Note: the PDK is modified. The flow below ran on ASAP7 with modified .lib files, in which the cells' delays, pin capacitances and power were randomly rescaled. The results are therefore not those of the original ASAP7. The other PDK files (.lef, .gds, wire RC) are unchanged.

File: src/rtl/ltc2600_pkg.sv
// Shared types and command encodings for the LTC2600 update scheduler.
package ltc2600_pkg;

    typedef enum logic [1:0] {
        IDLE  = 2'd0,
        ISSUE = 2'd1,
        WAIT  = 2'd2,
        GAP   = 2'd3
    } sched_state_t;

    localparam logic [3:0] CMD_WRITE_UPDATE_N = 4'b0011;
    localparam logic [3:0] CMD_WRITE_N        = 4'b0000;
    localparam logic [3:0] CMD_UPDATE_N       = 4'b0001;
    localparam logic [3:0] ADDR_ALL           = 4'b1111;

    localparam int CNT_W = 16;

    // Round-robin successor of a channel index, wrapping at num_ch-1.
    function automatic logic [2:0] rr_next(input logic [2:0] ch, input int num_ch);
        return (int'(ch) == (num_ch - 1)) ? 3'd0 : (ch + 3'd1);
    endfunction

endpackage

File: src/rtl/rr_pick.sv
// Combinational round-robin priority encoder: first set mask bit at or above
// ptr_i, wrapping from NUM_CH-1 back to 0.
module rr_pick
    import ltc2600_pkg::*;
#(
    parameter int NUM_CH = 8
) (
    input  logic [NUM_CH-1:0] mask_i,
    input  logic [2:0]        ptr_i,
    output logic              valid_o,
    output logic [2:0]        idx_o
);

    logic [3:0] cand;
    logic [3:0] sum;
    logic       hit;
    logic       found;
    logic [2:0] pick;

    // Scan NUM_CH candidates starting at the pointer; the first hit latches.
    always_comb begin
        cand  = 4'd0;
        sum   = 4'd0;
        hit   = 1'b0;
        found = 1'b0;
        pick  = 3'd0;
        for (int k = 0; k < NUM_CH; k++) begin
            sum   = {1'b0, ptr_i} + 4'(k);
            cand  = (sum >= 4'(NUM_CH)) ? (sum - 4'(NUM_CH)) : sum;
            hit   = mask_i[cand[2:0]] & ~found;
            pick  = hit ? cand[2:0] : pick;
            found = found | hit;
        end
    end

    assign valid_o = found;
    assign idx_o   = pick;

endmodule

File: src/rtl/ltc2600_update_scheduler.sv
// Shadow setpoints for the LTC2600 DAC channels, pushed to the serial writer
// one dirty channel at a time. Define LTC2600_SCHED_TIMEOUT_EN for the WAIT watchdog.
module ltc2600_update_scheduler
    import ltc2600_pkg::*;
#(
    parameter int DATA_WIDTH     = 16,
    parameter int NUM_CH         = 8,
    parameter int ISSUE_CYCLES   = 3,
    parameter int GAP_CYCLES     = 2,
    parameter int TIMEOUT_CYCLES = 4096
) (
    input  logic                  clk,
    input  logic                  rst,
    input  logic                  wr_en,
    input  logic [2:0]            wr_chan,
    input  logic [DATA_WIDTH-1:0] wr_data,
    input  logic                  flush,
    output logic                  dac_send_new_cmd,
    output logic [3:0]            dac_command,
    output logic [3:0]            dac_address,
    output logic [DATA_WIDTH-1:0] dac_data,
    input  logic                  dac_write_complete,
    output logic                  busy,
    output logic [NUM_CH-1:0]     pending,
    output logic                  timeout_err
);

    sched_state_t          state_q, state_d;
    logic [DATA_WIDTH-1:0] shadow_q [NUM_CH];
    logic [NUM_CH-1:0]     pending_q, pending_d;
    logic [2:0]            rr_ptr_q, rr_ptr_d;
    logic [CNT_W-1:0]      cnt_q, cnt_d;
    logic                  done_seen_q, done_seen_d;
    logic                  send_q, send_d;
    logic [3:0]            cmd_q, cmd_d;
    logic [3:0]            addr_q, addr_d;
    logic [DATA_WIDTH-1:0] data_q, data_d;

    logic [NUM_CH-1:0]     wr_mask;
    logic [NUM_CH-1:0]     clr_mask;
    logic [NUM_CH-1:0]     requeue_mask;
    logic                  wr_hit;
    logic                  pick_valid;
    logic [2:0]            pick_idx;

`ifdef LTC2600_SCHED_TIMEOUT_EN
    logic                  timeout_q, timeout_d;
`endif

    rr_pick #(
        .NUM_CH (NUM_CH)
    ) u_rr_pick (
        .mask_i  (pending_q),
        .ptr_i   (rr_ptr_q),
        .valid_o (pick_valid),
        .idx_o   (pick_idx)
    );

    // Host write decode; out-of-range channels are dropped.
    always_comb begin
        wr_mask = '0;
        wr_hit  = wr_en && (int'(wr_chan) < NUM_CH);
        if (wr_hit) begin
            wr_mask[wr_chan] = 1'b1;
        end else begin
            wr_mask = '0;
        end
        // Sets are applied after the selection clear, so a same-cycle write wins.
        pending_d = (pending_q & ~clr_mask) | requeue_mask | wr_mask | {NUM_CH{flush}};
    end

    // Transaction sequencer: selection, issue hold, completion wait, gap.
    always_comb begin
        state_d      = state_q;
        cnt_d        = cnt_q;
        done_seen_d  = done_seen_q;
        send_d       = send_q;
        cmd_d        = cmd_q;
        addr_d       = addr_q;
        data_d       = data_q;
        rr_ptr_d     = rr_ptr_q;
        clr_mask     = '0;
        requeue_mask = '0;
`ifdef LTC2600_SCHED_TIMEOUT_EN
        timeout_d    = timeout_q;
`endif
        case (state_q)
            IDLE: begin
                if (pick_valid) begin
                    state_d            = ISSUE;
                    cnt_d              = '0;
                    done_seen_d        = 1'b0;
                    send_d             = 1'b1;
                    cmd_d              = CMD_WRITE_UPDATE_N;
                    addr_d             = {1'b0, pick_idx};
                    data_d             = shadow_q[pick_idx];
                    clr_mask[pick_idx] = 1'b1;
                    rr_ptr_d           = rr_next(pick_idx, NUM_CH);
                end else begin
                    state_d = IDLE;
                end
            end
            ISSUE: begin
                done_seen_d = done_seen_q | dac_write_complete;
                if (cnt_q == CNT_W'(ISSUE_CYCLES - 1)) begin
                    state_d = WAIT;
                    cnt_d   = '0;
                    send_d  = 1'b0;
                end else begin
                    cnt_d = cnt_q + 16'd1;
                end
            end
            WAIT: begin
                if (dac_write_complete || done_seen_q) begin
                    state_d     = GAP;
                    cnt_d       = '0;
                    done_seen_d = 1'b0;
`ifdef LTC2600_SCHED_TIMEOUT_EN
                end else if (cnt_q == CNT_W'(TIMEOUT_CYCLES - 1)) begin
                    state_d                   = GAP;
                    cnt_d                     = '0;
                    timeout_d                 = 1'b1;
                    requeue_mask[addr_q[2:0]] = 1'b1;
                end else begin
                    cnt_d = cnt_q + 16'd1;
                end
`else
                end else begin
                    state_d = WAIT;
                end
`endif
            end
            GAP: begin
                if (cnt_q == CNT_W'(GAP_CYCLES - 1)) begin
                    state_d = IDLE;
                    cnt_d   = '0;
                end else begin
                    cnt_d = cnt_q + 16'd1;
                end
            end
            default: begin
                state_d = IDLE;
                send_d  = 1'b0;
                cnt_d   = '0;
            end
        endcase
    end

    // State, shadow and output registers; reset aborts any transaction in flight.
    always_ff @(posedge clk) begin
        if (rst) begin
            state_q     <= IDLE;
            pending_q   <= '0;
            rr_ptr_q    <= 3'd0;
            cnt_q       <= '0;
            done_seen_q <= 1'b0;
            send_q      <= 1'b0;
            cmd_q       <= 4'd0;
            addr_q      <= 4'd0;
            data_q      <= '0;
            for (int i = 0; i < NUM_CH; i++) begin
                shadow_q[i] <= '0;
            end
        end else begin
            state_q     <= state_d;
            pending_q   <= pending_d;
            rr_ptr_q    <= rr_ptr_d;
            cnt_q       <= cnt_d;
            done_seen_q <= done_seen_d;
            send_q      <= send_d;
            cmd_q       <= cmd_d;
            addr_q      <= addr_d;
            data_q      <= data_d;
            if (wr_hit) begin
                shadow_q[wr_chan] <= wr_data;
            end
        end
    end

`ifdef LTC2600_SCHED_TIMEOUT_EN
    // Sticky watchdog flag, cleared only by reset.
    always_ff @(posedge clk) begin
        if (rst) begin
            timeout_q <= 1'b0;
        end else begin
            timeout_q <= timeout_d;
        end
    end

    assign timeout_err = timeout_q;
`else
    assign timeout_err = 1'b0;
`endif

    assign dac_send_new_cmd = send_q;
    assign dac_command      = cmd_q;
    assign dac_address      = addr_q;
    assign dac_data         = data_q;
    assign busy             = (state_q != IDLE);
    assign pending          = pending_q;

endmodule

File: config.mk
export PLATFORM = asap7
export DESIGN_NAME = ltc2600_update_scheduler
export DESIGN_NICKNAME = d
export VERILOG_FILES = /design/src/rtl/ltc2600_pkg.sv /design/src/rtl/rr_pick.sv /design/src/rtl/ltc2600_update_scheduler.sv
export SDC_FILE = /design/constraint.sdc
export NUM_CORES = 1
export LEC_CHECK = 0
export ABC_AREA = 1
export BC_NLDM_LIB_FILES = /design/modified/asap7sc7p5t_AO_RVT_FF_nldm_211120.lib /design/modified/asap7sc7p5t_INVBUF_RVT_FF_nldm_220122.lib /design/modified/asap7sc7p5t_OA_RVT_FF_nldm_211120.lib /design/modified/asap7sc7p5t_SIMPLE_RVT_FF_nldm_211120.lib /design/modified/asap7sc7p5t_SEQ_RVT_FF_nldm_220123.lib
export BUFFER_PORTS_ARGS = -buffer_cell BUFx2_ASAP7_75t_R
export CAP_MARGIN = 20
export CORE_MARGIN = 1
export CORE_UTILIZATION = 45
export CORNER = BC
export DETAILED_ROUTE_END_ITERATION = 10
export MAX_ROUTING_LAYER = M5
export PLACE_DENSITY = 0.69
export SYNTH_ARGS = -nofsm -noshare
export SYNTH_HDL_FRONTEND = slang
export SYNTH_SLANG_ARGS = --single-unit
File: constraint.sdc
# times in ps, capacitances in fF
create_clock -name clk -period 290 [get_ports clk]
set_clock_uncertainty 10 [all_clocks]
set_input_delay 72.5 -clock clk [delete_from_list [all_inputs] [get_ports clk]]
set_output_delay 72.5 -clock clk [all_outputs]
set_load 5 [all_outputs]
File: asap7_excerpts/config.mk
# From asap7/config.mk (excerpt)
# The design's config.mk overrides what is set with ?=.
export DONT_USE_CELLS          = *x1p*_ASAP7* *xp*_ASAP7*
export DONT_USE_CELLS          += SDF* ICG*
export PLACE_DENSITY ?= 0.60
export MIN_ROUTING_LAYER       ?= M2
export MIN_CLK_ROUTING_LAYER   ?= M4
export MAX_ROUTING_LAYER       ?= M7
File: asap7_excerpts/tech.lef
# From asap7/lef/asap7_tech_1x_201209.lef (excerpt)
LAYER M2
  TYPE ROUTING ;
  DIRECTION HORIZONTAL ;
  WIDTH 0.018 ;
  PITCH 0.045 0.036 ;
END M2
LAYER M3
  TYPE ROUTING ;
  DIRECTION VERTICAL ;
  PITCH 0.036 ;
  WIDTH 0.018 ;
END M3
LAYER M4
  TYPE ROUTING ;
  DIRECTION HORIZONTAL ;
  PITCH 0.048 ;
  WIDTH 0.024 ;
END M4
LAYER M5
  TYPE ROUTING ;
  DIRECTION VERTICAL ;
  PITCH 0.048 ;
  WIDTH 0.024 ;
END M5
LAYER M6
  TYPE ROUTING ;
  DIRECTION HORIZONTAL ;
  PITCH 0.064 ;
  WIDTH 0.032 ;
END M6
LAYER M7
  TYPE ROUTING ;
  DIRECTION VERTICAL ;
  PITCH 0.064 ;
  WIDTH 0.032 ;
  TYPE ROUTING ;
  DIRECTION VERTICAL ;
END M7
# From asap7/lef/asap7sc7p5t_28_R_1x_220121a.lef (excerpt)
SITE asap7sc7p5t
  CLASS CORE ;
  SIZE 0.054 BY 0.270 ;
END asap7sc7p5t
File: asap7_excerpts/setRC.tcl
# From asap7/setRC.tcl (excerpt)
# Resistance in kohm and capacitance in fF, per um of wire. Final timing uses extracted values instead.
set_layer_rc -layer M2 -resistance 4.62311E-02 -capacitance 1.84542E-01
set_layer_rc -layer M3 -resistance 3.63251E-02 -capacitance 1.53955E-01
set_layer_rc -layer M4 -resistance 2.03083E-02 -capacitance 1.89434E-01
set_layer_rc -layer M5 -resistance 1.93005E-02 -capacitance 1.71593E-01
set_layer_rc -layer M6 -resistance 1.18619E-02 -capacitance 1.76146E-01
set_layer_rc -layer M7 -resistance 1.25311E-02 -capacitance 1.47030E-01
set_wire_rc -signal -resistance 3.23151E-02 -capacitance 1.73323E-01
set_wire_rc -clock -resistance 5.13971E-02 -capacitance 1.44549E-01
File: asap7_excerpts/modified/cells.lib
/* Modified .lib (not the original ASAP7 values) */
/* Excerpt of the modified library that the flow read. Cells: for some kinds of gate, the type with
   the most instances after synthesis (run 1). Some cells of the worst setup path after layout (run
   1) are included. Delay tables are given for some arcs of that path, cut to the rows and columns
   near its slews and loads. The other tables are samples, cut to their first index points. Units
   and nominal conditions, the same in each file, are given once. Other cells, attributes and tables
   are omitted. */
/* /design/modified/asap7sc7p5t_AO_RVT_FF_nldm_211120.lib (modified) */
library (asap7sc7p5t_AO_RVT_FF_nldm_211120) {
  delay_model : table_lookup;
  capacitive_load_unit (1,ff);
  leakage_power_unit : "1pW";
  time_unit : "1ps";
  voltage_unit : "1V";
  input_threshold_pct_fall : 50;
  input_threshold_pct_rise : 50;
  nom_voltage : 0.77;
  output_threshold_pct_fall : 50;
  output_threshold_pct_rise : 50;
  slew_lower_threshold_pct_fall : 10;
  slew_lower_threshold_pct_rise : 10;
  slew_upper_threshold_pct_fall : 90;
  slew_upper_threshold_pct_rise : 90;
  lu_table_template (delay_template_7x7_x1) {
    variable_1 : input_net_transition;
    variable_2 : total_output_net_capacitance;
  }
  power_lut_template (power_template_7x7_x1) {
    variable_1 : input_transition_time;
    variable_2 : total_output_net_capacitance;
  }
  cell (AO22x1_ASAP7_75t_R) {
    area : 0.13122;
    leakage_power () {
      value : 51.0331;
    }
    pin (Y) {
      direction : output;
      function : "(A1 * A2) + (B1 * B2)";
      internal_power () {
        related_pin : "B2";
        when : "(!A1 * !A2 * B1)";
        rise_power (power_template_7x7_x1) {
          index_1 ("5, 10, 20");
          index_2 ("0.72, 1.44, 2.88");
          values ( \
            "0.201611, 0.209854, 0.218799", \
            "0.19477, 0.202533, 0.211585", \
            "0.18871, 0.193901, 0.201263" \
          );
        }
      }
    }
    pin (A1) {
      direction : input;
      capacitance : 0.34455;
    }
    pin (A2) {
      direction : input;
      capacitance : 0.374407;
    }
    pin (B1) {
      direction : input;
      capacitance : 0.364773;
    }
    pin (B2) {
      direction : input;
      capacitance : 0.386887;
    }
  }
  cell (AOI21x1_ASAP7_75t_R) {
    area : 0.11664;
    pin (Y) {
      direction : output;
      function : "(!A1 * !B) + (!A2 * !B)";
      timing () {
        related_pin : "A2";
        timing_sense : negative_unate;
        timing_type : combinational;
        cell_fall (delay_template_7x7_x1) {
          index_1 ("5, 10");
          index_2 ("0.72, 1.44");
          values ( \
            "3.98854, 4.97496", \
            "4.57323, 5.61828" \
          );
        }
      }
    }
    pin (A1) {
      direction : input;
      capacitance : 1.02903;
    }
    pin (A2) {
      direction : input;
      capacitance : 0.904509;
    }
    pin (B) {
      direction : input;
      capacitance : 1.03054;
    }
  }
}
/* /design/modified/asap7sc7p5t_INVBUF_RVT_FF_nldm_220122.lib (modified) */
library (asap7sc7p5t_INVBUF_RVT_FF_nldm_211120) {
  lu_table_template (delay_template_7x7_x1) {
    variable_1 : input_net_transition;
    variable_2 : total_output_net_capacitance;
  }
  cell (BUFx2_ASAP7_75t_R) {
    area : 0.0729;
    leakage_power () {
      value : 71.3225;
    }
    pin (Y) {
      direction : output;
      function : "A";
    }
    pin (A) {
      direction : input;
      capacitance : 0.605894;
    }
  }
  cell (BUFx6f_ASAP7_75t_R) {
    area : 0.1458;
    pin (Y) {
      direction : output;
      function : "A";
      timing () {
        related_pin : "A";
        timing_sense : positive_unate;
        timing_type : combinational;
        cell_fall (delay_template_7x7_x1) {
          index_1 ("10, 20, 40");
          index_2 ("23.04, 46.08, 92.16");
          values ( \
            "17.1738, 24.1992, 38.0531", \
            "19.4897, 26.5337, 40.3892", \
            "23.0888, 30.1574, 44.0108" \
          );
        }
      }
    }
    pin (A) {
      direction : input;
      capacitance : 1.39982;
    }
  }
  cell (INVx1_ASAP7_75t_R) {
    area : 0.04374;
    leakage_power () {
      value : 22.5052;
    }
    pin (Y) {
      direction : output;
      function : "!A";
    }
    pin (A) {
      direction : input;
      capacitance : 0.69739;
    }
  }
  cell (INVx2_ASAP7_75t_R) {
    area : 0.05832;
    pin (Y) {
      direction : output;
      function : "!A";
      timing () {
        related_pin : "A";
        timing_sense : negative_unate;
        timing_type : combinational;
        cell_fall (delay_template_7x7_x1) {
          index_1 ("20, 40, 80");
          index_2 ("2.88, 5.76, 11.52");
          values ( \
            "8.95954, 12.8774, 19.1194", \
            "11.4913, 16.7225, 24.5559", \
            "14.5138, 21.4664, 32.1741" \
          );
        }
      }
    }
    pin (A) {
      direction : input;
      capacitance : 1.34686;
    }
  }
}
/* /design/modified/asap7sc7p5t_OA_RVT_FF_nldm_211120.lib (modified) */
library (asap7sc7p5t_OA_RVT_FF_nldm_211120) {
  lu_table_template (delay_template_7x7_x1) {
    variable_1 : input_net_transition;
    variable_2 : total_output_net_capacitance;
  }
  cell (OAI21x1_ASAP7_75t_R) {
    area : 0.11664;
    leakage_power () {
      value : 65.9337;
    }
    pin (Y) {
      direction : output;
      function : "(!A1 * !A2) + (!B)";
      timing () {
        related_pin : "A1";
        timing_sense : negative_unate;
        timing_type : combinational;
        cell_rise (delay_template_7x7_x1) {
          index_1 ("5, 10, 20");
          index_2 ("0.72, 1.44");
          values ( \
            "5.41311, 6.77343", \
            "6.48196, 7.82093", \
            "8.26575, 9.92189" \
          );
        }
      }
    }
    pin (A1) {
      direction : input;
      capacitance : 0.978976;
    }
    pin (A2) {
      direction : input;
      capacitance : 0.852347;
    }
    pin (B) {
      direction : input;
      capacitance : 1.08932;
    }
  }
}
/* /design/modified/asap7sc7p5t_SIMPLE_RVT_FF_nldm_211120.lib (modified) */
library (asap7sc7p5t_SIMPLE_RVT_FF_nldm_250407) {
  lu_table_template (delay_template_7x7) {
    variable_1 : input_net_transition;
    variable_2 : total_output_net_capacitance;
  }
  power_lut_template (power_template_7x7) {
    variable_1 : input_transition_time;
    variable_2 : total_output_net_capacitance;
  }
  cell (AND3x1_ASAP7_75t_R) {
    area : 0.08748;
    cell_leakage_power : 34.1756;
    leakage_power () {
      value : 34.1756;
    }
    pin (Y) {
      direction : output;
      function : "(A * B * C)";
      timing () {
        related_pin : "A";
        timing_sense : positive_unate;
        timing_type : combinational;
        cell_rise (delay_template_7x7) {
          index_1 ("5, 10, 20");
          index_2 ("0.72, 1.44, 2.88");
          values ( \
            "13.7896, 16.0307, 19.8577", \
            "14.8889, 17.1176, 20.9386", \
            "17.0681, 19.3085, 23.1415" \
          );
        }
      }
    }
    pin (A) {
      direction : input;
      capacitance : 0.594523;
    }
    pin (B) {
      direction : input;
      capacitance : 0.557327;
    }
    pin (C) {
      direction : input;
      capacitance : 0.587329;
    }
  }
  cell (NAND2x1_ASAP7_75t_R) {
    area : 0.08748;
    cell_leakage_power : 41.623;
    leakage_power () {
      value : 41.623;
    }
    pin (Y) {
      direction : output;
      function : "(!A) + (!B)";
      internal_power () {
        related_pin : "B";
        rise_power (power_template_7x7) {
          index_1 ("5, 10");
          index_2 ("0.72, 1.44, 2.88");
          values ( \
            "0.31079, 0.339794, 0.366332", \
            "0.283459, 0.308623, 0.337892" \
          );
        }
      }
    }
    pin (A) {
      direction : input;
      capacitance : 0.906343;
    }
    pin (B) {
      direction : input;
      capacitance : 0.907662;
    }
  }
  cell (NAND2x2_ASAP7_75t_R) {
    area : 0.1458;
    pin (Y) {
      direction : output;
      function : "(!A) + (!B)";
      timing () {
        related_pin : "B";
        timing_sense : negative_unate;
        timing_type : combinational;
        cell_fall (delay_template_7x7) {
          index_1 ("10, 20");
          index_2 ("2.88, 5.76, 11.52");
          values ( \
            "5.48579, 7.51988, 11.465", \
            "6.77223, 9.36935, 13.5195" \
          );
        }
      }
    }
    pin (A) {
      direction : input;
      capacitance : 1.76324;
    }
    pin (B) {
      direction : input;
      capacitance : 1.86628;
    }
  }
  cell (NOR2x1_ASAP7_75t_R) {
    area : 0.08748;
    cell_leakage_power : 32.5698;
    leakage_power () {
      value : 32.5698;
    }
    pin (Y) {
      direction : output;
      function : "(!A * !B)";
    }
    pin (A) {
      direction : input;
      capacitance : 1.05676;
    }
    pin (B) {
      direction : input;
      capacitance : 1.07106;
    }
  }
  cell (NOR3x2_ASAP7_75t_R) {
    area : 0.2916;
    pin (Y) {
      direction : output;
      function : "(!A * !B * !C)";
      timing () {
        related_pin : "B";
        timing_sense : negative_unate;
        timing_type : combinational;
        cell_rise (delay_template_7x7) {
          index_1 ("5, 10, 20");
          index_2 ("1.44, 2.88, 5.76");
          values ( \
            "5.89772, 7.27951, 9.96947", \
            "6.76378, 8.17019, 10.8755", \
            "7.88242, 9.54898, 12.5226" \
          );
        }
      }
    }
    pin (A) {
      direction : input;
      capacitance : 2.81346;
    }
    pin (B) {
      direction : input;
      capacitance : 2.75038;
    }
    pin (C) {
      direction : input;
      capacitance : 2.55292;
    }
  }
  cell (OR4x1_ASAP7_75t_R) {
    area : 0.10206;
    cell_leakage_power : 43.7057;
    leakage_power () {
      value : 43.7057;
    }
    pin (Y) {
      direction : output;
      function : "(A) + (B) + (C) + (D)";
      timing () {
        related_pin : "A";
        timing_sense : positive_unate;
        timing_type : combinational;
        cell_rise (delay_template_7x7) {
          index_1 ("5, 10");
          index_2 ("0.72, 1.44");
          values ( \
            "6.94768, 8.38219", \
            "7.94038, 9.37662" \
          );
        }
      }
    }
    pin (A) {
      direction : input;
      capacitance : 0.597806;
    }
    pin (B) {
      direction : input;
      capacitance : 0.558417;
    }
    pin (C) {
      direction : input;
      capacitance : 0.557224;
    }
    pin (D) {
      direction : input;
      capacitance : 0.573703;
    }
  }
  cell (TIELOx1_ASAP7_75t_R) {
    area : 0.04374;
    cell_leakage_power : 1.26447;
    leakage_power () {
      value : 1.26447;
    }
    pin (L) {
      direction : output;
      function : "0";
    }
  }
  cell (XOR2x2_ASAP7_75t_R) {
    area : 0.16038;
    cell_leakage_power : 181.378;
    leakage_power () {
      value : 181.378;
    }
    pin (Y) {
      direction : output;
      function : "(A * !B) + (!A * B)";
      timing () {
        related_pin : "A";
        timing_sense : non_unate;
        timing_type : combinational;
        cell_rise (delay_template_7x7) {
          index_1 ("5, 10, 20");
          index_2 ("1.44, 2.88");
          values ( \
            "21.1238, 23.4879", \
            "22.4656, 24.8335", \
            "24.7992, 27.1691" \
          );
        }
      }
    }
    pin (A) {
      direction : input;
      capacitance : 1.04562;
    }
    pin (B) {
      direction : input;
      capacitance : 1.13583;
    }
  }
}
/* /design/modified/asap7sc7p5t_SEQ_RVT_FF_nldm_220123.lib (modified) */
library (asap7sc7p5t_SEQ_RVT_FF_nldm_220123) {
  lu_table_template (delay_template_7x7) {
    variable_1 : input_net_transition;
    variable_2 : total_output_net_capacitance;
  }
  power_lut_template (passive_power_template_7x1) {
    variable_1 : input_transition_time;
  }
  cell (DFFHQNx1_ASAP7_75t_R) {
    area : 0.2916;
    leakage_power () {
      value : 111.517;
    }
    pin (QN) {
      direction : output;
      function : "IQN";
      timing () {
        related_pin : "CLK";
        timing_sense : non_unate;
        timing_type : rising_edge;
        cell_rise (delay_template_7x7) {
          index_1 ("5, 10, 20");
          index_2 ("1.44, 2.88");
          values ( \
            "40.0531, 45.9355", \
            "41.7088, 47.598", \
            "44.523, 50.4044" \
          );
        }
      }
    }
    pin (CLK) {
      direction : input;
      capacitance : 0.401948;
      internal_power () {
        when : "(!D * !QN)";
        fall_power (passive_power_template_7x1) {
          index_1 ("5, 10");
          values ( \
            "0.686142, 0.680603" \
          );
        }
      }
    }
    pin (D) {
      direction : input;
      capacitance : 0.478439;
    }
    ff (IQN,IQNN) {
      clocked_on : "CLK";
      next_state : "!D";
    }
  }
}
# results with the modified .lib
# After elaboration in Yosys (flattened, before gate mapping)
# Memory sizes are Yosys's and may differ from the RTL's. A register that Yosys moved wholly into a read port is not among the register bits.
# Cells that the tools add are included.
[totals]
ff_bits = 35
output_inout_bits = 35
mem_bits_rw = 128
latchBits = 0
n_memories = 1
word_cells = 159
rom_bits = 0
[memory_table]
columns = ["name", "words", "width", "rd", "rd_clocked_by_memory_dff", "wr", "line_no", "source"]
rows = [
  ["shadow_q", 8, 16, 1, 1, 8, "ltc2600_update_scheduler.sv:29", "logic [DATA_WIDTH-1:0] shadow_q [NUM_CH];"],
]
[classes]
n_lt_le_gt_ge = 20
addsub = 17
reduce_logical = 13
bitwise = 26
eq_ne = 10
multipliers = 0
n_mux = 64
n_shift = 0
div_mod_pow = 0
[op_table]
columns = ["operator", "n"]
rows = [
  ["two-way mux 16 bit", 5],
  ["one-hot mux 16 bit (4 select lines)", 1],
  ["two-way mux 3 bit", 18],
  ["less-than comparator 3 x 4 -> 1 bit (second input constant)", 10],
  [">= comparator 4 bit (second input constant)", 7],
  ["binary-select mux 1 bit (select 3 bit)", 8],
  ["two-way mux 8 bit", 3],
  ["subtractor 3 x 1 -> 3 bit (second input constant)", 8],
  ["two-way mux 1 bit", 22],
  ["adder 16 x 1 -> 16 bit (second input constant)", 1],
  ["adder 3 x 3 -> 4 bit (second input constant)", 4],
  ["equality test 16 x 1 -> 1 bit (second input constant)", 1],
  ["equality test 16 x 2 -> 1 bit (second input constant)", 1],
  ["bitwise OR 8 bit", 2],
  ["OR reduction 16 bit", 1],
  ["adder 3 x 2 -> 4 bit (second input constant)", 2],
  ["AND 8 bit", 1],
  ["inequality test 2 bit (second input constant)", 4],
  ["inverter 8 bit", 1],
  ["bitwise OR 1 bit", 8],
  ["one-hot mux 2 bit (4 select lines)", 1],
  ["AND 1 bit", 7],
  ["inverter 1 bit", 7],
  ["demux 1 bit (select 3 bit)", 2],
  ["other kinds (17)", 25],
]

# Longest topological paths before layout
# Gate-level depths: netlist (run 1).
[depth]
ltp_word = 35
mapped_depth = 21

# By module
# From an unflattened synthesis (run 1), not the netlist that was laid out.
[unflattened]
cells_unflattened = 998
area_unflattened_um2 = 137.271
[modules_own_cells]
columns = ["module", "area_each_um2", "n_inst", "seq_area_each_um2", "cells_each"]
rows = [
  ["ltc2600_update_scheduler", 120.023, 1, 52.196, 841],
  ["rr_pick", 17.248, 1, 0.000, 157],
]

# Worst setup path before layout (run 1)
# OpenSTA, ideal clock, no wires.
[synth_timing]
path_kind = "reg2reg"
from = "register pending_q[5] (netlist: pending[5])"
to = "register data_q[0] (netlist: dac_data[0]) (read register of shadow_q)"
slack_ps = 53.9
arrival_time_ps = 209.7
required_ps = 263.5
path_stages_with_launch = 21
path_buffers = 1
path_cell_list = "DFFHQNx1 INVx1 NAND2x1 NAND2x1 NAND2x1 AOI21x1 NOR2x2 INVx3 NAND2x1 NOR2x1 NOR2x1 NAND2x1 NOR2x1 NAND2x1 NOR2x2 INVx5 BUFx12f OAI21x1 NAND2x1 AOI21x1 AOI21x1"
[synth_between]
elab_chain_len = 24
elab_cells_between_ends = 46
cone_classes = "mux: 24; bitwise: 21; reduce/logical: 1"
[synth_rtl]
columns = ["item", "line_no", "source"]
rows = [
  ["start: declaration", "ltc2600_update_scheduler.sv:30", "logic [NUM_CH-1:0] pending_q, pending_d;"],
  ["start signal: assignment", "ltc2600_update_scheduler.sv:166", "pending_q <= pending_d;"],
  ["binary-select mux 1 bit (select 3 bit)", "rr_pick.sv:30", "hit = mask_i[cand[2:0]] & ~found;"],
  ["two-way mux 1 bit (implied by the code)", "rr_pick.sv:30", ""],
  ["inverter 1 bit", "rr_pick.sv:30", ""],
  ["AND 1 bit", "rr_pick.sv:30", ""],
  ["bitwise OR 1 bit", "rr_pick.sv:32", "found = found | hit;"],
  ["inverter 1 bit", "rr_pick.sv:30", ""],
  ["AND 1 bit", "rr_pick.sv:30", ""],
  ["bitwise OR 1 bit", "rr_pick.sv:32", ""],
  ["(+8 left out)", "n/a", ""],
  ["bitwise OR 1 bit", "rr_pick.sv:32", ""],
  ["inverter 1 bit", "rr_pick.sv:30", ""],
  ["AND 1 bit", "rr_pick.sv:30", ""],
  ["bitwise OR 1 bit", "rr_pick.sv:32", ""],
  ["inverter 1 bit", "rr_pick.sv:30", ""],
  ["AND 1 bit", "rr_pick.sv:30", ""],
  ["bitwise OR 1 bit", "rr_pick.sv:32", ""],
  ["AND reduction 2 bit (no source line)", "n/a", ""],
  ["end: declaration", "ltc2600_update_scheduler.sv:37", "logic [DATA_WIDTH-1:0] data_q, data_d;"],
]
# Parallel ways exist; a longest one is shown, timed or not. The select of a mux whose other input is x is not followed.
# A chain may end at the register's enable or synchronous reset.

# Worst setup path after layout (run 1)
[layout_timing]
from = "register rr_ptr_q[0]"
to = "register data_q[4] (netlist: dac_data[4]) (read register of shadow_q)"
[layout_between]
elab_chain_len = 26
elab_cells_between_ends = 77
cone_classes = "add/sub: 15; order compare: 8; mux: 32; bitwise: 21; reduce/logical: 1"
[layout_rtl]
columns = ["item", "line_no", "source"]
rows = [
  ["start: declaration", "ltc2600_update_scheduler.sv:31", "logic [2:0] rr_ptr_q, rr_ptr_d;"],
  ["start signal: assignment", "ltc2600_update_scheduler.sv:167", "rr_ptr_q <= rr_ptr_d;"],
  ["adder 3 x 1 -> 4 bit (tied with other cells)", "rr_pick.sv:28", "sum = {1'b0, ptr_i} + 4'(k);"],
  [">= comparator 4 bit (tied with other cells)", "rr_pick.sv:29", "cand = (sum >= 4'(NUM_CH)) ? (sum - 4'(NUM_CH)) : sum;"],
  ["two-way mux 3 bit / binary-select mux 1 bit (select 3 bit) (equally long branches)", "rr_pick.sv:29, rr_pick.sv:30", ""],
  ["binary-select mux 1 bit (select 3 bit) / two-way mux 1 bit (equally long branches)", "rr_pick.sv:30", ""],
  ["two-way mux 1 bit (implied by the code) / inverter 1 bit (equally long branches)", "rr_pick.sv:30", ""],
  ["AND 1 bit", "rr_pick.sv:30", ""],
  ["bitwise OR 1 bit", "rr_pick.sv:32", ""],
  ["inverter 1 bit", "rr_pick.sv:30", ""],
  ["(+10 left out)", "n/a", ""],
  ["bitwise OR 1 bit", "rr_pick.sv:32", ""],
  ["inverter 1 bit", "rr_pick.sv:30", ""],
  ["AND 1 bit", "rr_pick.sv:30", ""],
  ["bitwise OR 1 bit", "rr_pick.sv:32", ""],
  ["inverter 1 bit", "rr_pick.sv:30", ""],
  ["AND 1 bit", "rr_pick.sv:30", ""],
  ["bitwise OR 1 bit", "rr_pick.sv:32", ""],
  ["AND reduction 2 bit (no source line)", "n/a", ""],
]
# Parallel ways exist; a longest one is shown, timed or not. The select of a mux whose other input is x is not followed.

# The excerpt's cells in the synthesized netlist (run 1)
[synth_cell_usage]
columns = ["cell_type", "n", "total_area_um2"]
rows = [
  ["INVx1", 196, 8.573],
  ["DFFHQNx1", 179, 52.196],
  ["AO22x1", 128, 16.796],
  ["AOI21x1", 118, 13.764],
  ["NAND2x1", 111, 9.710],
  ["NOR2x1", 67, 5.861],
  ["OAI21x1", 63, 7.348],
  ["BUFx2", 56, 4.082],
  ["AND3x1", 22, 1.925],
  ["INVx2", 9, 0.525],
  ["NAND2x2", 8, 1.166],
  ["BUFx6f", 7, 1.021],
  ["NOR3x2", 3, 0.875],
  ["OR4x1", 3, 0.306],
  ["XOR2x2", 2, 0.321],
  ["TIELOx1", 1, 0.044],
  ["other types (23)", 211, 26.098],
  ["all cells", 1184, 150.611],
]

# Worst setup path after layout (run 1), arc by arc
# Loads are pin plus wire capacitance. Wire resistance can move a delay away from a plain table lookup.
[layout_launch]
path_kind = "reg2reg"
launch_clk_at_ps = 45.5
[layout_arcs]
columns = ["cell_type", "pins", "edge_in_out", "wire_delay_in_ps", "input_slew_ps", "fanout", "output_load_fF", "arc_delay_ps"]
rows = [
  ["DFFHQNx1", "CLK -> QN", "rise -> rise", 0.0, 8.6, 2, 1.51, 41.5],
  ["BUFx3", "A -> Y", "rise -> rise", 0.0, 19.1, 12, 16.73, 21.5],
  ["INVx5", "A -> Y", "rise -> fall", 1.2, 30.2, 19, 23.83, 17.8],
  ["NAND2x2", "A -> Y", "fall -> rise", 0.7, 30.1, 3, 3.99, 12.6],
  ["NAND2x2", "B -> Y", "rise -> fall", 0.2, 14.6, 7, 8.01, 9.7],
  ["NAND2x1", "A -> Y", "fall -> rise", 0.3, 15.5, 3, 3.56, 12.7],
  ["AOI21x1", "A1 -> Y", "rise -> fall", 0.2, 18.4, 2, 3.52, 10.4],
  ["NOR2x2", "A -> Y", "fall -> rise", 0.5, 14.8, 5, 8.09, 12.1],
  ["INVx2", "A -> Y", "rise -> fall", 1.1, 20.4, 3, 5.10, 11.9],
  ["NOR3x2", "B -> Y", "fall -> rise", 0.4, 16.2, 3, 3.00, 9.1],
  ["NAND3x1", "A -> Y", "rise -> fall", 0.3, 11.9, 2, 2.29, 6.9],
  ["BUFx6f", "A -> Y", "fall -> fall", 0.3, 11.9, 64, 66.88, 15.7],
  ["NAND3x1", "C -> Y", "fall -> rise", 30.3, 100.3, 1, 1.25, 23.6],
  ["NAND3x1", "A -> Y", "rise -> fall", 0.1, 23.1, 1, 0.95, 5.9],
  ["NAND2x1", "A -> Y", "fall -> rise", 0.1, 8.4, 1, 0.98, 6.4],
  ["AOI21x1", "A2 -> Y", "rise -> fall", 0.1, 7.5, 1, 1.27, 5.0],
  ["AOI21x1", "A2 -> Y", "fall -> rise", 0.1, 11.3, 1, 0.51, 5.5],
]
[layout_path_end]
arrival_time_ps = 309.7
required_ps = 316.8
slack_ps = 7.1

# results with the modified .lib
==> results of run 1 <==
==> flip-flops by register name, summed over array words and instances (netlist names), 2 cells and up <==
signal and flops:
shadow_q 128, dac_address 3, pending 8, cnt_q 16, state_q 2, rr_ptr_q 3
dac_data 16
==> worst paths after layout <==
path | start | to | slack [ps] | cells past startpoint
worst min register to register | cnt_q[15] | cnt_q[15] | 29 | 2
worst max-delay path | rr_ptr_q[0] | dac_data[4] | 7 | 16
worst max register to register | rr_ptr_q[0] | dac_data[4] | 7 | 16
worst min-delay path | wr_data[11] | shadow_q[6][11] | 19 | 2
==> metrics by stage <==
step / util / worst slack (ps) / power (uW)
after floorplan: - / 53.85 / 4025
after global placement: 0.4648 / 15.11 / 4274
after detailed placement: 0.4648 / 11.46 / 4277
after CTS: 0.4826 / 15.90 / 5099
after global routing: 0.4826 / 4.358 / 5262
final: 0.4826 / 7.130 / 5100
==> cells in the mapped netlist, drive strengths merged, types with 4 or more instances <==
| master | instances | area, um2 |
|---|---|---|
| AO22 | 128 | 16.80 |
| NAND2 | 119 | 10.88 |
| OA211 | 9 | 1.050 |
| NOR2 | 73 | 6.736 |
| OAI21 | 63 | 7.348 |
| AOI21 | 118 | 13.76 |
| INV | 210 | 9.535 |
| OA21 | 11 | 1.123 |
| BUF | 84 | 7.582 |
| AND2 | 13 | 1.196 |
| DFFHQN | 179 | 52.20 |
| NAND3 | 47 | 7.932 |
| AOI211 | 4 | 0.6998 |
| NOR3 | 24 | 4.243 |
| AND3 | 22 | 1.925 |
| AO21 | 62 | 5.424 |
==> cell type report <==
class | instances | area, um2
Clock buffer | 26 | 5.365
Timing Repair Buffer | 74 | 6.386
Multi-Input combinational cell | 710 | 81.25
Tie cell | 4 | 0.1750
Sequential cell | 179 | 52.20
Clock inverter | 5 | 0.5103
Inverter | 210 | 9.535
Tap cell | 134 | 3.907
Fill cell | 1644 | 170.8
==> power by group <==
| group | switching (uW) | internal, uW |
|---|---|---|
| Sequential | 53.9 | 1000 |
| Combinational | 2080 | 1130 |
| Clock | 331 | 498 |
==> placed cells by master (no fill, tap or decap), types with 8 or more instances in the layout <==
master / count
NOR3x1: 21
INVx2: 9
OA21x2: 11
NAND2x2: 8
INVx1: 196
OA211x2: 9
OAI21x1: 63
AND2x2: 12
AO21x1: 62
BUFx2: 55
AOI21x1: 118
BUFx10: 16
BUFx3: 13
NAND2x1: 111
DFFHQNx1: 179
AO22x1: 128
AND3x1: 22
NOR2x1: 67
NAND3x1: 44
==> routing by layer <==
metal	vias to the layer above	wire, um	track usage
M1	3933	-	-
M2	5644	1338	0.2351
M3	450	1541	0.1878
M4	60	257	0.02137
M5	0	54	0.02011
M6	0	0	-
M7	-	0	-
==> worst max-delay path, delay by kind of cell (launching register included) <==
kind                   cells  cell delay [ps]
buffers and inverters      4               67
AOI/OAI and AO/OA          3               21
DFF                        1               42
and+or+nand+nor            9               99
==> cell families after synthesis <==
family / count (synthesis)
AO/OA/AOI/OAI: 399
XOR/XNOR: 3
buffers and inverters: 294
flip-flops: 179
other: 1
AND/OR/NAND/NOR: 308
==> results.toml, run 1 <==
[routing]
vias = 10087
dr.pass1.iters = 4
wirelength_um = 3191
post_drt_via_cell_ratio = 7.516
remaining_drc_errors = 0
wl_per_cell_um = 2.378
drt_iter0_markers = 194
ant_nets = 0

[synth]
synth_xor_area_frac = 0.003291
syn_inst = 1184
yosysWarnings = 1
synth_comb_area_leader = "compound AO/OA/AOI/OAI gates"
seq_area_frac_synth = 0.3466
ys_ff_latch = 179
synth_area_um2 = 150.6
async_flop_share = 0
synthAdderAreaFrac = 0
synthSimpleGateAreaFrac = 0.2252
synth_top_flop_cell = "DFFHQNx1"
syn_area_per_cell_um2 = 0.1272
synth_cell_type_count = 39
synth_compound_area_frac = 0.3110

[sta]
tightest_slew_ps = 106.3
tns_ps = 0
fin_crit_sh = 0.9754
rsz0062_at_grt = "false"
slew_headroom = 0.6679
clock.fmax_mhz = 3535
slew_violations = 0
hold_viol_final = 0
setup-violations-final = 0
period_minus_slack_ps = 282.9
hold_ws_ps = 18.95

[clock_tree]
cts_tree = "built"
cts_max_level = 4
insertion_delay_ps = 52
postCtsHoldBufs = 0
postCtsSetupRepairBufs = 0
cts.repair.resized = 0
clockRootBuffer = "BUFx4"
clock_path_buffers = 2
clkTransAtPathRegs_ps = 12
cts_sinks = 179
numCtsBuffers = 17

[layout]
nets = 1220
drive_gt1_frac = 0.1465
syn_to_final_growth_pct = 5.789
instances_no_fill = 1342
final_area_um2 = 159.3
antenna_cells = 0

[placed_design]
placedCellCount = 1311
portBuffers = 54
globalplace.congestion = 0.5932
hpwl_um = 1999
place_area_um2 = 153.5

[global_routing]
grt_pass1_wl_um = 4926
grt-ovfl-total = 0
grt_pass1_vias = 9167
track_usage = 0.1243
grt_max_degree = 66

[die]
rows = 67
io_pins = 59
fp.dieW_um = 20.29
dieArea_um2 = 411.8
start_util = 0.4561
coreArea_um2 = 330.2
die_y_um = 20.29

[setup_path]
cp_cell_sequence = "BUFx3 -> INVx5 -> NAND2x2 -> NAND2x2 -> NAND2x1 -> AOI21x1 -> NOR2x2 -> INVx2 -> NOR3x2 -> NAND3x1 -> BUFx6f -> NAND3x1 -> NAND3x1 -> NAND2x1 -> AOI21x1 -> AOI21x1"
cp_max_fo = 64
critPathArrivalTime_ps = 310
setup.worst_path.class = "reg2reg"
cp.required_ps = 317
cp-end-kind = "register"
worstSetupStartpointType = "register"
critPathMaxStageDelay_ps = 42
worst_path_max_delay_cell = "DFFHQNx1"

[power]
peakVddDrop_v = 0.01399
leakagePower_uw = 0.06652
p_per_area_mw_per_mm2 = 32010

[hold_path]
min_path_type = "in2reg"

[job]
maxCapViolations = 0

[outcome]
outcome = "finished, final reports clean"
Note: power is estimated with default switching activity, not from simulation.
==> inputs of run 2 (changes only) <==
--- a/config.mk
+++ b/config.mk
@@ -17,4 +17,6 @@
 export PLACE_DENSITY = 0.69
 export SYNTH_ARGS = -nofsm -noshare
 export SYNTH_HDL_FRONTEND = slang
+export SYNTH_HIERARCHICAL = 1
+export SYNTH_MINIMUM_KEEP_SIZE = 0
 export SYNTH_SLANG_ARGS = --single-unit
==> constraint.sdc (replaced) <==
# times in ps, capacitances in fF
create_clock -name clk -period 290 [get_ports clk]
set_clock_uncertainty 10 [all_clocks]
set_input_delay 58 -clock clk [delete_from_list [all_inputs] [get_ports clk]]
set_output_delay 58 -clock clk [all_outputs]
set_load 5 [all_outputs]
# results with the modified .lib
==> results.toml, run 2 <==
[outcome]
outcome = "finished, final reports clean"

[global_routing]
grt_pass1_wl_um = 4329
track_usage = 0.1173
grt-ovfl-total = 0
grt_max_degree = 25
grt_pass1_vias = 8029

[layout]
syn_to_final_growth_pct = 7.616
antenna_cells = 0
drive_gt1_frac = 0.2149
multi_input_area_um2 = 73.51
nets = 1058
final_util = 0.4917
register_area_um2 = 52.20
final_common_cell = "DFFHQNx1"
mostFrequentLayoutCells = "DFFHQNx1, OAI22x1, INVx1"
largest_reg_flops = 128
fillers = 1529
largest-register = "shadow_q"

[routing]
vias = 8780
remaining_drc_errors = 0
post_drt_via_cell_ratio = 7.472
wirelength_um = 2802
ant_nets = 0
wl_per_cell_um = 2.385
drt_iter0_markers = 119
dr.pass1.iters = 4
top_layer = "M5"
dr_wl_m3_um = 1416
dr_wl_m4_um = 191
wl_m2_um = 1150

[die]
io_pins = 59
start_util = 0.4569
fp.dieW_um = 19.47
coreArea_um2 = 300.5
dieArea_um2 = 378.9
rows = 64
die_y_um = 19.47

[clock_tree]
postCtsHoldBufs = 0
clockRootBuffer = "BUFx4"
clock_path_buffers = 2
numCtsBuffers = 17
cts_max_level = 4
clkTransAtPathRegs_ps = 10
postCtsSetupRepairBufs = 0
cts_tree = "built"
cts.repair.resized = 0
cts_sinks = 179
insertion_delay_ps = 49

[setup_path]
cp.required_ps = 317
worstSetupStartpointType = "register"
setup.worst_path.class = "reg2reg"
cp-end-kind = "register"
critPathArrivalTime_ps = 307
cp_max_fo = 19

[power]
peakVddDrop_v = 0.01934
p_per_area_mw_per_mm2 = 34470
p_clk_frac = 0.161
finalPower_uw = 5092
pwr-share-seq = 0.209
pwr-share-comb = 0.629
power.switching_uw = 2252
leakagePower_uw = 0.05923
p_sw_frac = 0.4423
p_int_uw = 2840

[synth]
synth_cell_type_count = 36
seq_area_frac_synth = 0.3802
synth_most_common_cell = "DFFHQNx1"
synth_area_leader_cell = "DFFHQNx1"
async_flop_share = 0
synth_top_area_share = 0.3802
syn_area_per_cell_um2 = 0.1375
syn_inst = 998
yosysWarnings = 33
synth_area_um2 = 137.3
synthTopCellsByArea = "DFFHQNx1, OAI22x1, AOI21x1"
ys_ff_latch = 179
synth_top_flop_cell = "DFFHQNx1"
synth_common_cells = "DFFHQNx1, OAI22x1, INVx1"

[sta]
tightest_slew_ps = 108.2
period_minus_slack_ps = 279.6
slew_headroom = 0.6620
slew_violations = 0
fin_crit_sh = 0.9640
fin_ws_ps = 10.44
setup-violations-final = 0
rsz0062_at_grt = "false"
clock.fmax_mhz = 3577
tns_ps = 0
hold_viol_final = 0
hold_ws_ps = 12.48

[job]
maxCapViolations = 0

[placed_design]
portBuffers = 54
hpwl_um = 1919
dp_worst_setup_slack_ps = 6.237
globalplace.congestion = 0.5888

[hold_path]
min_path_type = "in2reg"
[run 2: cell count changes in the layout (fill, tap and decap cells not counted), moves of 15 or more]
cell and change:
AO22x1 -128, OA22x2 +15, NAND3x1 -32, NAND2x1 -19, OAI21x1 -16, AOI21x1 -43, NOR2x1 +30, OAI22x1 +128
NOR3x1 -17, INVx1 -97
[run 2: metrics by stage]
| stage | instance area [um2] | cells |
|---|---|---|
| after floorplan | 137.4 | 1001 |
| after global placement | 141.1 | 1143 |
| after detailed placement | 141.1 | 1143 |
| after CTS | 147.3 | 1175 |
| after global routing | 147.7 | 1175 |
| final | 147.7 | 1175 |
[run 2: critical path, stage by stage (launching register included)]
cell and delay, ps:
DFFHQNx1 38, INVx1 8, BUFx6f 16, CKINVDCx8 11, NAND2x2 7, NAND2x2 13, NAND2x1 11, NAND3x1 11
AOI21x1 11, NAND2x2 9, NOR2x2 7, NAND2x2 9, NOR3x2 11, NAND3x1 10, NAND2x2 10, INVx3 8
NAND2x1 6, BUFx3 15, OA22x2 15, AO21x1 11, AOI21x1 5
[run 2: final timing paths]
check	slack [ps]	start	endpoint	cells after the start
max	10	rr_ptr_q[0]	dac_data[11]	20
min reg2reg	22	shadow_q[0][11]	shadow_q[0][11]	1
max reg2reg	10	rr_ptr_q[0]	dac_data[11]	20
min	12	dac_write_complete	done_seen_q	3
[run 2: power groups by stage]
stage	combinational (uW)	sequential, uW	clock [uW]
6_report	3200	1070	822
5_1_grt	3330	1070	850
4_1_cts	3190	1070	825
3_5_place_dp	3180	1090	0
3_3_place_gp	3180	1090	0
2_1_floorplan	2780	1080	0
[run 2: routing by layer]
layer  vias up  global-route usage
M5           0             0.01578
M2        4881              0.2135
M6           0                   -
M4          55             0.01777
M7           -                   -
M1        3452                   -
M3         392              0.1885
[run 2: area by class of cell]
| cell class | count | area share |
|---|---|---|
| Inverter | 116 | 0.03829 |
| Multi-Input combinational cell | 639 | 0.4976 |
| Tap cell | 128 | 0.02527 |
| Sequential cell | 179 | 0.3533 |
| Timing Repair Buffer | 77 | 0.04244 |
| Clock buffer | 22 | 0.03188 |
| Clock inverter | 10 | 0.009968 |
| Tie cell | 4 | 0.001184 |
[run 2: cell families after synthesis]
logic type	count (synthesis)	synth area share
AOI/OAI and AO/OA	365	0.3340
and+or+nand+nor	270	0.1959
DFF	179	0.3802
buffers and inverters	179	0.08476
xor gates and xnor gates	4	0.004780
other	1	0.0003186
==> inputs of run 3 (changes only) <==
--- a/config.mk
+++ b/config.mk
@@ -10,11 +10,11 @@
 export BUFFER_PORTS_ARGS = -buffer_cell BUFx2_ASAP7_75t_R
 export CAP_MARGIN = 20
 export CORE_MARGIN = 1
-export CORE_UTILIZATION = 45
+export CORE_UTILIZATION = 23
 export CORNER = BC
 export DETAILED_ROUTE_END_ITERATION = 10
 export MAX_ROUTING_LAYER = M5
-export PLACE_DENSITY = 0.69
+export PLACE_DENSITY = 0.45
 export SYNTH_ARGS = -nofsm -noshare
 export SYNTH_HDL_FRONTEND = slang
 export SYNTH_HIERARCHICAL = 1
# results with the modified .lib
==> results.toml, run 3 (same netlist as run 2, synthesis figures left out) <==
[outcome]
outcome = "finished, final reports clean"

[layout]
final_common_cell = "DFFHQNx1"
largest_reg_flops = 128
final_area_um2 = 151.3
multi_input_area_um2 = 73.45
mostFrequentLayoutCells = "DFFHQNx1, OAI22x1, INVx1"
fillers = 2620
antenna_cells = 0
nets = 1070
drive_gt1_frac = 0.2219
largest-register = "shadow_q"
syn_to_final_growth_pct = 10.22
register_area_um2 = 52.20
instances_no_fill = 1239

[placed_design]
portBuffers = 54
placedCellCount = 1200
hpwl_um = 2303
place_area_um2 = 143.2
dp_worst_setup_slack_ps = 1.436
globalplace.congestion = 0.5659

[power]
peakVddDrop_v = 0.02338
p_per_area_mw_per_mm2 = 35620
leakagePower_uw = 0.06155
finalPower_uw = 5389

[die]
start_util = 0.2320
dieArea_um2 = 698.5
coreArea_um2 = 591.8
rows = 90
die_y_um = 26.43
fp.dieW_um = 26.43
io_pins = 59

[clock_tree]
clockRootBuffer = "BUFx8"
clock_path_buffers = 2
numCtsBuffers = 17
clkTransAtPathRegs_ps = 9
insertion_delay_ps = 46
cts_tree = "built"
postCtsHoldBufs = 0
cts_sinks = 179
cts_max_level = 4

[hold_path]
hold_depth = 2
hp-start = "rst"
min_path_type = "in2reg"
hold_end = "pending[5]"

[routing]
wirelength_um = 3414
top_layer = "M5"
post_drt_via_cell_ratio = 7.148
drt_iter0_markers = 123
remaining_drc_errors = 0
wl_per_cell_um = 2.755
ant_nets = 0
vias = 8856
dr.pass1.iters = 3
dr_wl_m4_um = 161
wl_m2_um = 1489
dr_wl_m3_um = 1711

[sta]
tightest_slew_ps = 113.6
fin_crit_sh = 0.9812
fin_ws_ps = 5.455
slew_headroom = 0.6449
clock.fmax_mhz = 3514
slew_violations = 0
hold_viol_final = 0
tns_ps = 0
setup-violations-final = 0
rsz0062_at_grt = "true"
period_minus_slack_ps = 284.5

[setup_path]
cp_max_fo = 42
cp_cell_sequence = "INVx1 -> BUFx6f -> CKINVDCx8 -> NAND2x2 -> NAND2x2 -> NAND2x1 -> NAND3x1 -> AOI21x1 -> NAND2x2 -> NOR2x2 -> NAND2x2 -> NOR3x2 -> NAND3x1 -> NAND2x2 -> BUFx10 -> AO21x1 -> AO21x1 -> AO21x1 -> AOI21x1"
cp-end-kind = "register"
cp.required_ps = 314
ff2ff_setup_slack_ps = 5
worstRegToRegCells = 19
cpMostUsedCell = "NAND2x2"
worst_path_max_delay_cell = "DFFHQNx1"
path_delay_family = "simple AND/OR/NAND/NOR gates"
path_buf_inv = 4
critPathMaxStageDelay_ps = 38
critPathArrivalTime_ps = 308
worstSetupStartpointType = "register"
setup.worst_path.class = "reg2reg"
timing.rr.end = "dac_data[2]"
timing.rr.start = "rr_ptr_q[0]"

[global_routing]
grt_pass1_vias = 8364
track_usage = 0.07812
grt_max_degree = 43
grt_pass1_wl_um = 5081
grt-ovfl-total = 0

[job]
maxCapViolations = 0
run 3: cell count changes in the layout (fill, tap and decap cells not counted), sizes merged:
cell / previous run / this run
BUF: 99 / 115
INV: 123 / 121
CKINVDC: 3 / 1
run 3: worst max path at each step:
stage                     slack (ps)      endpoint         from  cells past startpoint
after floorplan                   24   rr_ptr_q[2]  rr_ptr_q[1]                     18
after CTS                          1    pending[2]  rr_ptr_q[0]                     20
after global placement             2    pending[2]  rr_ptr_q[0]                     20
after detailed placement           1    pending[2]  rr_ptr_q[0]                     20
after global routing              -1  dac_data[11]  rr_ptr_q[0]                     20
final                              5   dac_data[2]  rr_ptr_q[0]                     19
run 3: what timing repair did:
action                     4_1_cts  5_1_grt
hold endpoints to repair         0        0
resized for setup                0        5
setup buffers                    0        7
setup endpoints to repair        0       17
run 3: per-layer routing:
metal / vias up / global-route usage
M1: 3477 / -
M2: 5045 / 0.1424
M3: 284 / 0.1232
M4: 50 / 0.01368
M5: 0 / 0.01160
M6: 0 / -
M7: - / -
run 3: power by group:
group | switching [uW] | internal [uW] | leakage [uW]
combinational | 1910 | 1440 | 0.0344
sequential | 48.9 | 1020 | 0.0217
clock | 370 | 595 | 0.00549
run 3: worst reg2reg max path, stage by stage (launching register included):
cell,delay [ps]
DFFHQNx1,38
INVx1,11
BUFx6f,16
CKINVDCx8,11
NAND2x2,9
NAND2x2,11
NAND2x1,10
NAND3x1,10
AOI21x1,11
NAND2x2,9
NOR2x2,7
NAND2x2,9
NOR3x2,11
NAND3x1,10
NAND2x2,9
BUFx10,20
AO21x1,37
AO21x1,10
AO21x1,10
AOI21x1,5
run 3: layout make-up:
type	instances	area share
tie cells	4	0.001156
flip-flops and latches	179	0.3450
inverters	116	0.03720
clock buffers	26	0.04269
clock inverters	6	0.003662
multi-input cells	639	0.4855
well taps	180	0.03469
repair buffers	89	0.05011
run 3: per-stage QoR:
stage / utilization / hold slack, ps
6_report: 0.2557 / 10.36
5_1_grt: 0.2557 / 7.414
4_1_cts: 0.2539 / 9.252
3_5_place_dp: 0.2420 / 22.02
3_3_place_gp: 0.2420 / 21.65
2_1_floorplan: - / 20.90
